===== src/rtl/game_pkg.sv =====
// game_pkg -- shared definitions for the game flow controller and the
// LED/LCD controllers that decode its state.
//   state_t          : FSM state codes (IDLE=0 .. PAUSE=4), 3 bits wide
//   STEP_MS_DEFAULT  : default number of 1 ms ticks per countdown step
//   STATE_W, CD_W    : widths of o_state and o_countdown
package game_pkg;

  localparam int STEP_MS_DEFAULT = 1000;
  localparam int STATE_W         = 3;
  localparam int CD_W            = 2;

  typedef enum logic [STATE_W-1:0] {
    ST_IDLE      = 3'd0,
    ST_COUNTDOWN = 3'd1,
    ST_PLAY      = 3'd2,
    ST_RESULT    = 3'd3,
    ST_PAUSE     = 3'd4
  } state_t;

endpackage


===== src/rtl/cd_step_timer.sv =====
// cd_step_timer -- countdown step/digit timer.
// Counts tick strobes; every STEP_MS ticks the digit decrements by one.
// Ports:
//   clk, rst : clock, asynchronous active-high reset
//   tick     : count strobe (the parent gates it to COUNTDOWN)
//   load     : load digit with CD_STEPS, clear the step counter
//   clear    : zero digit and step counter (wins over load and tick)
//   digit    : registered remaining countdown digit
//   done     : combinational strobe, high in the clk whose tick takes the
//              digit from 1 to 0, so the parent can change state on the
//              same edge the digit reaches 0
module cd_step_timer
  import game_pkg::*;
#(
  parameter int STEP_MS  = STEP_MS_DEFAULT,
  parameter int CD_STEPS = 3
) (
  input  logic            clk,
  input  logic            rst,
  input  logic            tick,
  input  logic            load,
  input  logic            clear,
  output logic [CD_W-1:0] digit,
  output logic            done
);

  localparam int              CNT_W    = (STEP_MS > 1) ? $clog2(STEP_MS) : 1;
  localparam logic [CNT_W-1:0] CNT_LAST = CNT_W'(STEP_MS - 1);
  localparam logic [CD_W-1:0]  CD_INIT  = CD_W'(CD_STEPS);

  logic [CNT_W-1:0] cnt_q, cnt_d;
  logic [CD_W-1:0]  digit_q, digit_d;
  logic             counting;
  logic             step_wrap;

  // A zero digit means the countdown is over; further ticks are ignored.
  assign counting  = tick && (digit_q != '0);
  assign step_wrap = counting && (cnt_q == CNT_LAST);
  assign done      = step_wrap && (digit_q == CD_W'(1));
  assign digit     = digit_q;

  always_comb begin
    cnt_d   = cnt_q;
    digit_d = digit_q;
    if (clear) begin
      cnt_d   = '0;
      digit_d = '0;
    end else if (load) begin
      cnt_d   = '0;
      digit_d = CD_INIT;
    end else if (step_wrap) begin
      cnt_d   = '0;
      digit_d = digit_q - CD_W'(1);
    end else if (counting) begin
      cnt_d   = cnt_q + CNT_W'(1);
    end
  end

  always_ff @(posedge clk or posedge rst) begin
    if (rst) begin
      cnt_q   <= '0;
      digit_q <= '0;
    end else begin
      cnt_q   <= cnt_d;
      digit_q <= digit_d;
    end
  end

endmodule


===== src/rtl/game_flow_ctrl.sv =====
// game_flow_ctrl -- top-level game flow FSM: IDLE -> COUNTDOWN -> PLAY ->
// RESULT, restart from anywhere, optional PAUSE.
// Optional feature: define GAME_PAUSE_EN to enable PLAY <-> PAUSE on i_start.
// Ports:
//   clk, rst     : clock, asynchronous active-high reset
//   i_tick       : 1 ms strobe, one clk wide
//   i_start      : start-button pulse, one clk wide
//   i_restart    : restart-button pulse, one clk wide
//   i_game_end   : level, chart finished
//   o_state      : current state code (debug / LED / LCD decode)
//   o_game_run   : high only in PLAY
//   o_timer_clr  : one-clk game-timer clear pulse
//   o_round_clr  : one-clk round clear pulse (score, judgement, LCD)
//   o_siren_en   : high in IDLE and RESULT
//   o_countdown  : remaining countdown digit, 0 outside COUNTDOWN
// Interface semantics: there is no valid/ready handshake; inputs are
// single-clk strobes or levels sampled every clk, and every output is
// registered, changing one clk after the input that caused it.
// Same-clk priority: i_restart > i_game_end > i_start > i_tick.
module game_flow_ctrl
  import game_pkg::*;
#(
  parameter int STEP_MS  = STEP_MS_DEFAULT,
  parameter int CD_STEPS = 3
) (
  input  logic               clk,
  input  logic               rst,
  input  logic               i_tick,
  input  logic               i_start,
  input  logic               i_restart,
  input  logic               i_game_end,
  output logic [STATE_W-1:0] o_state,
  output logic               o_game_run,
  output logic               o_timer_clr,
  output logic               o_round_clr,
  output logic               o_siren_en,
  output logic [CD_W-1:0]    o_countdown
);

  state_t state_q, state_d;
  logic   run_q, run_d;
  logic   tclr_q, tclr_d;
  logic   rclr_q, rclr_d;
  logic   siren_q, siren_d;

  logic   cd_tick, cd_load, cd_clear, cd_done;

  // Kept outside the FSM block so cd_done does not loop back into it.
  assign cd_tick = i_tick && (state_q == ST_COUNTDOWN);

  cd_step_timer #(
    .STEP_MS  (STEP_MS),
    .CD_STEPS (CD_STEPS)
  ) u_cd (
    .clk   (clk),
    .rst   (rst),
    .tick  (cd_tick),
    .load  (cd_load),
    .clear (cd_clear),
    .digit (o_countdown),
    .done  (cd_done)
  );

  always_comb begin
    state_d  = state_q;
    cd_load  = 1'b0;
    cd_clear = 1'b0;
    tclr_d   = 1'b0;
    rclr_d   = 1'b0;
    if (i_restart) begin
      state_d  = ST_IDLE;
      cd_clear = 1'b1;
      tclr_d   = 1'b1;
      rclr_d   = 1'b1;
    end else begin
      case (state_q)
        ST_IDLE: begin
          if (i_start) begin
            state_d = ST_COUNTDOWN;
            cd_load = 1'b1;
            tclr_d  = 1'b1;
          end
        end
        ST_COUNTDOWN: begin
          if (cd_done) state_d = ST_PLAY;
        end
        ST_PLAY: begin
          if (i_game_end) state_d = ST_RESULT;
`ifdef GAME_PAUSE_EN
          else if (i_start) state_d = ST_PAUSE;
`endif
        end
        ST_RESULT: begin
          state_d = ST_RESULT;
        end
`ifdef GAME_PAUSE_EN
        ST_PAUSE: begin
          if (i_start) state_d = ST_PLAY;
        end
`endif
        default: begin
          // Unused codes (and PAUSE when the feature is absent) recover.
          state_d  = ST_IDLE;
          cd_clear = 1'b1;
        end
      endcase
    end
    // Level outputs are decoded from the next state so they are registered
    // yet change on the same edge as o_state.
    run_d   = (state_d == ST_PLAY);
    siren_d = (state_d == ST_IDLE) || (state_d == ST_RESULT);
  end

  always_ff @(posedge clk or posedge rst) begin
    if (rst) begin
      state_q <= ST_IDLE;
      run_q   <= 1'b0;
      tclr_q  <= 1'b0;
      rclr_q  <= 1'b0;
      siren_q <= 1'b1;
    end else begin
      state_q <= state_d;
      run_q   <= run_d;
      tclr_q  <= tclr_d;
      rclr_q  <= rclr_d;
      siren_q <= siren_d;
    end
  end

  assign o_state     = state_q;
  assign o_game_run  = run_q;
  assign o_timer_clr = tclr_q;
  assign o_round_clr = rclr_q;
  assign o_siren_en  = siren_q;

endmodule


===== config.mk =====
export PLATFORM = asap7
export DESIGN_NAME = game_flow_ctrl
export DESIGN_NICKNAME = d
export VERILOG_FILES = /design/src/rtl/game_pkg.sv /design/src/rtl/cd_step_timer.sv /design/src/rtl/game_flow_ctrl.sv
export SDC_FILE = /design/constraint.sdc
export NUM_CORES = 1
export LEC_CHECK = 0
export CELL_PAD_IN_SITES_DETAIL_PLACEMENT = 1
export CELL_PAD_IN_SITES_GLOBAL_PLACEMENT = 1
export CORE_ASPECT_RATIO = 1.75
export CORE_MARGIN = 1
export CORE_UTILIZATION = 49
export CORNER = TC
export CTS_CLUSTER_DIAMETER = 25
export DETAILED_ROUTE_END_ITERATION = 10
export DONT_BUFFER_PORTS = 1
export PLACE_DENSITY_LB_ADDON = 0.1
export SLEW_MARGIN = 10
export SYNTH_ARGS = -nofsm -noshare
export SYNTH_HDL_FRONTEND = slang
export SYNTH_SLANG_ARGS = --single-unit
export TNS_END_PERCENT = 20

===== constraint.sdc =====
# times in ps, capacitances in fF
create_clock -name clk -period 310 [get_ports clk]
set_clock_uncertainty 20 [all_clocks]
set_input_delay 15.5 -clock clk [delete_from_list [all_inputs] [get_ports clk]]
set_output_delay 15.5 -clock clk [all_outputs]
set_load 1 [all_outputs]

==> results.txt, run 1 <==
Status: finished, final reports clean
DRC viols: 0
Wire per inst: 1.66 µm
Routed wire length: 346 µm
Critical path endpoint category: flop
Count of final setup violators: 0
P_leak: 13.1 nW
CP Capture Point: o_state[0]
Tot Pwr: 0.120 mW
Bufs and invs on worst path: 5
Crit-path leading delay family: buffers and inverters
Finished Layout Cells: 209
FF-to-FF setup slack: 9 ps
R2R depth: 8
Placer Congestion: 0.538
Maximum VDD drop: 1.75 mV
Worst reg2reg endpoint: o_state[0]
Starting Density: 51.2%
Crit path DAT: 315 ps
Synthesized area per cell: 0.142 µm²
Worst hold path depth: 4
WP depth: 8
WL M3: 203 µm
Clock-pin slew on the worst setup and hold paths: 32 ps
Fmax: 3320 MHz
CTS Root Cell: BUFx2
CP cell instances: INVx1 > BUFx3 > NOR2x1 > BUFx2 > OAI22x1 > BUFx2 > AO31x2 > BUFx2
Num CTS Buffers: 3
Vert. Die Dim: 9.54 µm
Sequential element share of the synthesized area: 42.8%
M4 Wirelength: 24 µm
HP Class: in -> reg
Vias in the first global route: 1194
CP startpoint kind: flop
DR vias/cell: 5.53
Iter 0 DRT Violations: 45
Min Hold Slack: 7.12 ps
Synth cell types: 34
Area leader, netlist: DFFASRHQNx1
Die ar.: 60.2 µm²
Synthesis-stage register bit count: 18
Most frequent CP cell: BUFx2
Pin count of the biggest net entering global routing: 18
Die X: 6.31 µm
Layout Nets: 162
TritonCTS Sinks: 18
Max Cap Violations: 0
Setup CP Type: reg -> reg
Diode count: 0
DRT M2 WL: 102 µm
Setup TNS: 0 ps
Period utilization: 97.1%
Slowest stage delay, CP: 90 ps
Slew headroom: 76.4%
Synthesized cell area: 15.9 µm²
Cell Pwr Density: 5940 mW/mm²
Worst Max-Slew Pin Slew: 75.5 ps
Gr ovfl total: 0
Top post-synthesis cells by area: DFFASRHQNx1 43%, AND3x1 6.6%, NAND2x1 4.9%, INVx1 4.7%, AND2x2 3.3%
GRT Resource Usage Total: 7.63%
Skew-Pair Late Insertion Delay: 46 ps
Area share of the largest cell type after synthesis: 42.8%
IO buf count: 0
Top Ports: 15
Slew Viols, Final: 0
# rows: 27
Crit path max fanout: 5
Syn-to-layout area delta: 26.3%
Share of cells above drive strength 1: 32.9%
Clock buffer depth: 2
Mapped Cells: 112
Worst R2R Start: o_state[0]
Core ar.: 31.1 µm²
Critical path startpoint: o_state[0]
Post-route minimum period: 301 ps
Via count: 1155
Critical path's slowest cell: DFFASRHQNx1
Yosys warns: 1
Routed Antenna Nets: 0
Worst EP required: 324 ps
H-tree Lvls: 1
First-pass GRT wire length: 565 µm
CTS tree: built
DP Cell Count: 184
Post-DP HPWL: 242 µm
First-pass iteration count of the detailed router: 3
RSZ-0062 raised after global routing: false
Fin. Hold Viols: 0
cells by family (layout without fill, tap and decap cells):
family | Yosys count | in the layout | share of synthesized area (%)
XOR/XNOR | 2 | 2 | 2.01
buffers and inverters | 22 | 48 | 8.42
flip-flops | 18 | 18 | 42.8
AND/OR/NAND/NOR | 49 | 49 | 30.6
other | 2 | 19 | 0.549
AO/OA/AOI/OAI | 19 | 19 | 15.6
sequential cells by signal, summed over array words and instances, names as in the netlist:
| register | cells |
|---|---|
| o_timer_clr | 1 |
| o_state | 2 |
| o_siren_en | 1 |
| o_game_run | 1 |
| u_cd.digit | 2 |
| u_cd.cnt_q | 10 |
| o_round_clr | 1 |
layer usage:
| metal | vias up | global-route usage [%] | share of wire (%) |
|---|---|---|---|
| M7 | - | 0 | 0 |
| M6 | 0 | 0 | 0 |
| M5 | 0 | 3.46 | 4.3 |
| M4 | 20 | 2.39 | 6.9 |
| M3 | 60 | 18.6 | 59 |
| M2 | 633 | 12.2 | 29 |
| M1 | 442 | - | - |
synth_stat cells:
library cell / n
AND2x2: 6
AND2x4: 1
AND3x1: 12
AND3x2: 1
AND4x1: 2
AND5x1: 2
AO21x1: 4
AO31x2: 2
AOI211x1: 1
AOI21x1: 4
BUFx2: 1
BUFx4f: 1
BUFx6f: 2
DFFASRHQNx1: 18
INVx1: 17
INVx6: 1
NAND2x1: 9
NAND3x1: 1
NAND3x2: 1
NOR2x1: 5
NOR3x1: 1
OA211x2: 2
OA21x2: 3
OA31x2: 1
OAI21x1: 1
OAI22x1: 1
OR2x2: 1
OR3x1: 3
OR4x1: 2
OR5x1: 2
TIEHIx1: 1
TIELOx1: 1
XNOR2x2: 1
XOR2x2: 1
worst min-delay path: stages:
cell	delay, ps
BUFx2	20
NAND3x2	22
AND2x4	26
INVx6	7
worst min path at each step:
stage,start,endpoint,slack [ps]
after floorplan,i_restart,o_round_clr,-15
after global routing,i_start,o_timer_clr,4
after detailed placement,i_restart,o_round_clr,-14
final,i_start,o_timer_clr,7
after global placement,i_restart,o_round_clr,-14
after CTS,i_start,o_timer_clr,3
per-stage QoR:
stage          instance area [µm²]  worst slack (ps)  utilization [%]
2_1_floorplan                 16.7              34.8                -
4_1_cts                       20.1              14.4             64.7
3_5_place_dp                  18.2              18.7             58.6
5_1_grt                       20.1              2.47             64.7
6_report                      20.1              8.97             64.7
3_3_place_gp                  18.2              23.0             58.6
placed cells by master (no fill, tap or decap):
cell type / count
BUFx8: 1
OA31x2: 1
OAI22x1: 1
AOI211x1: 1
OA21x2: 3
DFFASRHQNx1: 18
XNOR2x2: 1
AND3x1: 12
NAND3x1: 1
NAND2x1: 9
OAI21x1: 1
AND5x1: 2
NOR3x1: 1
BUFx2: 24
AND3x2: 1
AO21x1: 4
TIEHIx1: 18
OR3x1: 3
AND4x1: 2
OR5x1: 2
OR2x2: 1
INVx1: 17
OR4x1: 2
OA211x2: 2
XOR2x2: 1
INVx6: 1
NAND3x2: 1
AND2x4: 1
AOI21x1: 4
AO31x2: 2
NOR2x1: 5
AND2x2: 6
BUFx3: 5
TIELOx1: 1
power by group:
| group | internal, mW | switching (mW) |
|---|---|---|
| Clock | 0.0208 | 0.0218 |
| Sequential | 0.0450 | 0.00210 |
| Combinational | 0.0123 | 0.0177 |
| Total | 0.0780 | 0.0416 |
area by class of cell:
class | count | area [µm²]
clock buffer | 4 | 0.394
timing repair buffer | 26 | 1.97
sequential | 18 | 6.82
tie | 19 | 0.831
tap | 54 | 1.57
fill | 262 | 11.0
multi-input combinational | 70 | 7.68
inverter | 18 | 0.860
repair_timing:
item                                    in CTS  in global routing
gates resized for setup                      0                  0
endpoints found under the setup margin       0                  0
hold buffers                                21                  0
hold endpoints to repair                    28                  0
setup buffers                                0                  0
No activity file was read; power rests on OpenSTA's default activity.
==> inputs of run 2 (changes only) <==
--- a/config.mk
+++ b/config.mk
@@ -15,7 +15,7 @@
 export DETAILED_ROUTE_END_ITERATION = 10
 export DONT_BUFFER_PORTS = 1
 export PLACE_DENSITY_LB_ADDON = 0.1
-export SLEW_MARGIN = 10
+export SETUP_SLACK_MARGIN = 10.0
 export SYNTH_ARGS = -nofsm -noshare
 export SYNTH_HDL_FRONTEND = slang
 export SYNTH_SLANG_ARGS = --single-unit
==> run 2 against run 1 <==
Sequential power barely moved. Largest cell class unchanged. Via count is essentially flat. Critical endpoint unchanged. Flip-flop and latch count unchanged. Cell area grew 1.2%.
==> results.txt, run 2 (synthesized netlist as in run 1, its figures left out) <==
Status: finished, final reports clean (unchanged)
Routed Antenna Nets: 0 (unchanged)
Max Cap Violations: 0 (unchanged)
Setup CP Type: reg -> reg (unchanged)
RSZ-0062 raised after global routing: false (unchanged)
Vias in the first global route: 1194 (unchanged)
HP Class: in -> reg (unchanged)
Clock buffer depth: 2 (unchanged)
Period utilization: 95.0% (was 97.1%)
TritonCTS Sinks: 18 (unchanged)
Max reg flops: 10 (unchanged)
Wire per inst: 1.66 µm (about the same)
Worst EP required: 324 ps (about the same)
Fin. Hold Viols: 0 (unchanged)
Most frequent cells in the layout: 24 x BUFx2, 18 x DFFASRHQNx1, 18 x TIEHIx1 (unchanged)
Vert. Die Dim: 9.54 µm (unchanged)
Diode count: 0 (unchanged)
Die X: 6.31 µm (unchanged)
H-tree Lvls: 1 (unchanged)
Placer Congestion: 0.538 (unchanged)
# rows: 27 (unchanged)
Hold path startpoint: i_start (unchanged)
Commonest non-fill, non-tap cell in the layout: BUFx2 (unchanged)
CP startpoint kind: flop (unchanged)
Worst R2R Start: o_state[0] (unchanged)
Starting Density: 51.2% (unchanged)
Fmax: 3400 MHz (was 3320 MHz)
Setup TNS: 0 ps (unchanged)
Finished Layout Cells: 211 (was 209)
Pin count of the biggest net entering global routing: 18 (unchanged)
IO buf count: 0 (unchanged)
Num CTS Buffers: 3 (unchanged)
Post-route minimum period: 294 ps (was 301 ps)
DRC viols: 0 (unchanged)
Gr ovfl total: 0 (unchanged)
Syn-to-layout area delta: 27.8% (was 26.3%)
Maximum VDD drop: 1.81 mV (was 1.75 mV)
CTS tree: built (unchanged)
GRT Resource Usage Total: 7.63% (unchanged)
P_leak: 13.6 nW (was 13.1 nW)
Slew headroom: 76.4% (about the same)
Die ar.: 60.2 µm² (unchanged)
Via count: 1154 (was 1155)
Most flops, register: u_cd.cnt_q (unchanged)
DP Cell Count: 184 (unchanged)
Post-DP HPWL: 242 µm (unchanged)
Crit path DAT: 308 ps (was 315 ps)
Slew Viols, Final: 0 (unchanged)
Layout Nets: 164 (was 162)
Tot Pwr: 0.121 mW (was 0.120 mW)
Min Hold Slack: 4.63 ps (was 7.12 ps)
Skew-Pair Late Insertion Delay: 47 ps (was 46 ps)
CTS Root Cell: BUFx2 (unchanged)
First-pass GRT wire length: 565 µm (unchanged)
Routed wire length: 351 µm (was 346 µm)
DR vias/cell: 5.47 (was 5.53)
Share of cells above drive strength 1: 33.8% (was 32.9%)
Count of final setup violators: 0 (unchanged)
Core ar.: 31.1 µm² (unchanged)
Top Ports: 15 (unchanged)
Clock-pin slew on the worst setup and hold paths: 31 ps (was 32 ps)
Iter 0 DRT Violations: 37 (was 45)
Fin util: 65.5% (was 64.7%)
Worst Max-Slew Pin Slew: 75.7 ps (was 75.5 ps)
Crit path max fanout: 4 (was 5)
Cell Pwr Density: 5940 mW/mm² (about the same)
Critical path startpoint: o_state[0] (unchanged)
Critical path endpoint category: flop (unchanged)
First-pass iteration count of the detailed router: 2 (was 3)
## run 2: cell type report
class                   count  area (µm²)
clock buffers               4       0.394
fillers                   262        10.7
inverters                  18       0.860
multi-input cells          70        7.68
flip-flops and latches     18        6.82
well taps                  54        1.57
tie cells                  19       0.831
repair buffers             28        2.20
## run 2: layer usage
metal	wire, µm	track usage [%]
M3	206	18.6
M2	105	12.2
M5	14	3.46
M7	0	0
M6	0	0
M4	24	2.39
## run 2: power breakdown
part	switching (mW)	total, mW	internal [mW]
clock	0.0224	0.0432	0.0208
combinational	0.0181	0.0309	0.0128
sequential	0.00184	0.0468	0.0450
total	0.0423	0.121	0.0786
## run 2: through the flow
step / setup slack, ps / area (µm²)
after detailed placement: 18.7 / 18.2
after floorplan: 34.8 / 16.7
final: 15.5 / 20.4
after CTS: 14.4 / 20.1
after global routing: 8.01 / 20.4
after global placement: 23.0 / 18.2
## run 2: worst max-delay path: stages (launching register included)
cell,delay [ps]
DFFASRHQNx1,84
INVx1,32
BUFx3,29
NOR2x1,14
BUFx2,23
OAI22x1,15
BUFx2,23
AO31x2,23
BUFx2,18
## run 2: timing repair
action	in CTS	in global routing
setup buffers	0	2
endpoints found under the hold margin	28	0
hold buffers	21	0
endpoints found under the setup margin	0	9
resized for setup	0	0
## run 2: worst paths after layout
check                                     end  slack (ps)  cells after the start
worst max-delay path               o_state[0]          16                      8
worst min-delay path              o_timer_clr           5                      4
worst max register to register     o_state[0]          16                      8
worst min register to register     o_state[1]          53                      2
max in group asynchronous       u_cd.cnt_q[2]         213                      6
min in group asynchronous          o_siren_en           7                      6
==> inputs of run 3 (changes only) <==
--- a/config.mk
+++ b/config.mk
@@ -8,12 +8,12 @@
 export CELL_PAD_IN_SITES_DETAIL_PLACEMENT = 1
 export CELL_PAD_IN_SITES_GLOBAL_PLACEMENT = 1
 export CORE_ASPECT_RATIO = 1.75
-export CORE_MARGIN = 1
 export CORE_UTILIZATION = 49
 export CORNER = TC
 export CTS_CLUSTER_DIAMETER = 25
 export DETAILED_ROUTE_END_ITERATION = 10
 export DONT_BUFFER_PORTS = 1
+export HOLD_SLACK_MARGIN = 12.0
 export PLACE_DENSITY_LB_ADDON = 0.1
 export SETUP_SLACK_MARGIN = 10.0
 export SYNTH_ARGS = -nofsm -noshare
==> run 3 against run 2 <==
Cell area increased by 1.7%. Hold slack gained 14 ps. Sequential power down 1%. Sequential share of layout area fell by 0.57 points. Clock-buffer cell count did not move. Total power increased by 1.1%. Fmax is 2.1% higher. Largest cell class unchanged. Highest routed layer unchanged.
==> results.txt, run 3 (synthesized netlist as in run 1, its figures left out) <==
Share of cells above drive strength 1: 35.4% (was 33.8%)
Worst EP required: 321 ps (was 324 ps)
Pre-CTS WS: 18.7 ps (unchanged)
First-pass iteration count of the detailed router: 4 (was 2)
HP Class: in -> reg (unchanged)
Clock buffer depth: 2 (unchanged)
Setup WS post-layout: 21.7 ps (was 15.5 ps)
Via count: 1211 (was 1154)
Commonest non-fill, non-tap cell in the layout: BUFx2 (unchanged)
Final instance area: 20.7 µm² (was 20.4 µm²)
Setup CP Type: reg -> reg (unchanged)
Placer Congestion: 0.538 (unchanged)
Post-CTS Resized: 0 (unchanged)
Layout Nets: 168 (was 164)
Gr ovfl total: 0 (unchanged)
GRT Resource Usage Total: 8.35% (was 7.63%)
TritonCTS Sinks: 18 (unchanged)
Crit path max fanout: 8 (was 4)
Period utilization: 93.0% (was 95.0%)
Fin util: 66.6% (was 65.5%)
DR vias/cell: 5.63 (was 5.47)
Fill cells: 259 (was 262)
H-tree Lvls: 1 (unchanged)
Placed instance area: 18.2 µm² (unchanged)
Pin count of the biggest net entering global routing: 19 (was 18)
RSZ-0062 raised after global routing: false (unchanged)
Cell Pwr Density: 5900 mW/mm² (was 5940 mW/mm²)
Most flops, register: u_cd.cnt_q (unchanged)
# rows: 27 (unchanged)
Setup TNS: 0 ps (unchanged)
Skew-Pair Late Insertion Delay: 46 ps (was 47 ps)
Die X: 6.31 µm (unchanged)
Slew Viols, Final: 0 (unchanged)
Syn-to-layout area delta: 30.0% (was 27.8%)
Diode count: 0 (unchanged)
Maximum VDD drop: 1.85 mV (was 1.81 mV)
CP startpoint kind: flop (unchanged)
Count of final setup violators: 0 (unchanged)
Crit path DAT: 299 ps (was 308 ps)
Vert. Die Dim: 9.54 µm (unchanged)
P_leak: 14.1 nW (was 13.6 nW)
Post-route minimum period: 288 ps (was 294 ps)
Fmax: 3470 MHz (was 3400 MHz)
Die ar.: 60.2 µm² (unchanged)
IO buf count: 0 (unchanged)
Max reg flops: 10 (unchanged)
Critical path endpoint category: flop (unchanged)
CTS tree: built (unchanged)
Post-DP HPWL: 242 µm (unchanged)
Routed wire length: 390 µm (was 351 µm)
Most frequent cells in the layout: 28 x BUFx2, 18 x DFFASRHQNx1, 18 x TIEHIx1 (was 24 x BUFx2, 18 x DFFASRHQNx1, 18 x TIEHIx1)
Slew headroom: 74.1% (was 76.4%)
CTS Root Cell: BUFx2 (unchanged)
Worst Max-Slew Pin Slew: 82.8 ps (was 75.7 ps)
Tot Pwr: 0.122 mW (was 0.121 mW)
Clock-pin slew on the worst setup and hold paths: 31 ps (about the same)
Top Ports: 15 (unchanged)
First-pass GRT wire length: 613 µm (was 565 µm)
Max Cap Violations: 0 (unchanged)
Starting Density: 51.2% (unchanged)
Status: finished, final reports clean (unchanged)
Num CTS Buffers: 3 (unchanged)
Routed Antenna Nets: 0 (unchanged)
Fin. Hold Viols: 0 (unchanged)
Vias in the first global route: 1271 (was 1194)
DRC viols: 0 (unchanged)
Iter 0 DRT Violations: 29 (was 37)
Core ar.: 31.1 µm² (unchanged)
Wire per inst: 1.81 µm (was 1.66 µm)
run 3: changes by cell type in the layout (fill, tap and decap cells not counted):
cell    previous run  this run
BUFx3              6         5
BUFx2             24        28
BUFx6f             1         2
run 3: critical path, cell delays in order, from the launching register on:
cell	delay, ps
DFFASRHQNx1	79
NOR3x1	43
NAND3x1	25
OR5x1	65
AOI21x1	18
BUFx2	21
run 3: worst paths after layout:
path | startpoint | endpoint | slack [ps] | cells past startpoint
min in group asynchronous | rst | u_cd.cnt_q[9] | 26 | 6
max | u_cd.cnt_q[1] | o_game_run | 22 | 5
max reg2reg | u_cd.cnt_q[1] | o_game_run | 22 | 5
min | i_tick | u_cd.cnt_q[5] | 19 | 4
min reg2reg | o_state[1] | o_state[1] | 53 | 2
max in group asynchronous | rst | o_siren_en | 193 | 6
run 3: power breakdown:
group	leakage [nW]	internal (mW)	switching, mW
registers	2.74	0.0450	0.00124
clock network	0.443	0.0208	0.0216
logic	10.9	0.0140	0.0196
run 3: layout make-up:
class | count | area (µm²) | share of cell area (%)
Timing Repair Buffer | 32 | 2.55 | 12.3
Clock buffer | 4 | 0.394 | 1.90
Tap cell | 54 | 1.57 | 7.60
Tie cell | 19 | 0.831 | 4.01
Multi-Input combinational cell | 70 | 7.68 | 37.1
Inverter | 18 | 0.860 | 4.15
Sequential cell | 18 | 6.82 | 32.9
run 3: routing by layer:
metal  global-route usage [%]  up-vias  routed length, µm
M1                          -      454                  -
M2                       13.3      677                113
M3                       20.5       60                236
M4                       1.91       20                 22
M5                       4.31        0                 18
M6                          0        0                  0
M7                          0        -                  0
run 3: what timing repair did:
| item | in CTS | in global routing |
|---|---|---|
| hold buffers | 25 | 0 |
| endpoints found under the hold margin | 29 | 0 |
| setup endpoints to repair | 0 | 8 |
| setup buffers | 0 | 2 |
run 3: stage by stage:
| stage | hold slack, ps | cells |
|---|---|---|
| detailed placement | -14.4 | 184 |
| global route | 19.1 | 215 |
| floorplan | -14.9 | 129 |
| finish | 18.6 | 215 |
| CTS | 15.5 | 213 |
| global placement | -14.4 | 184 |
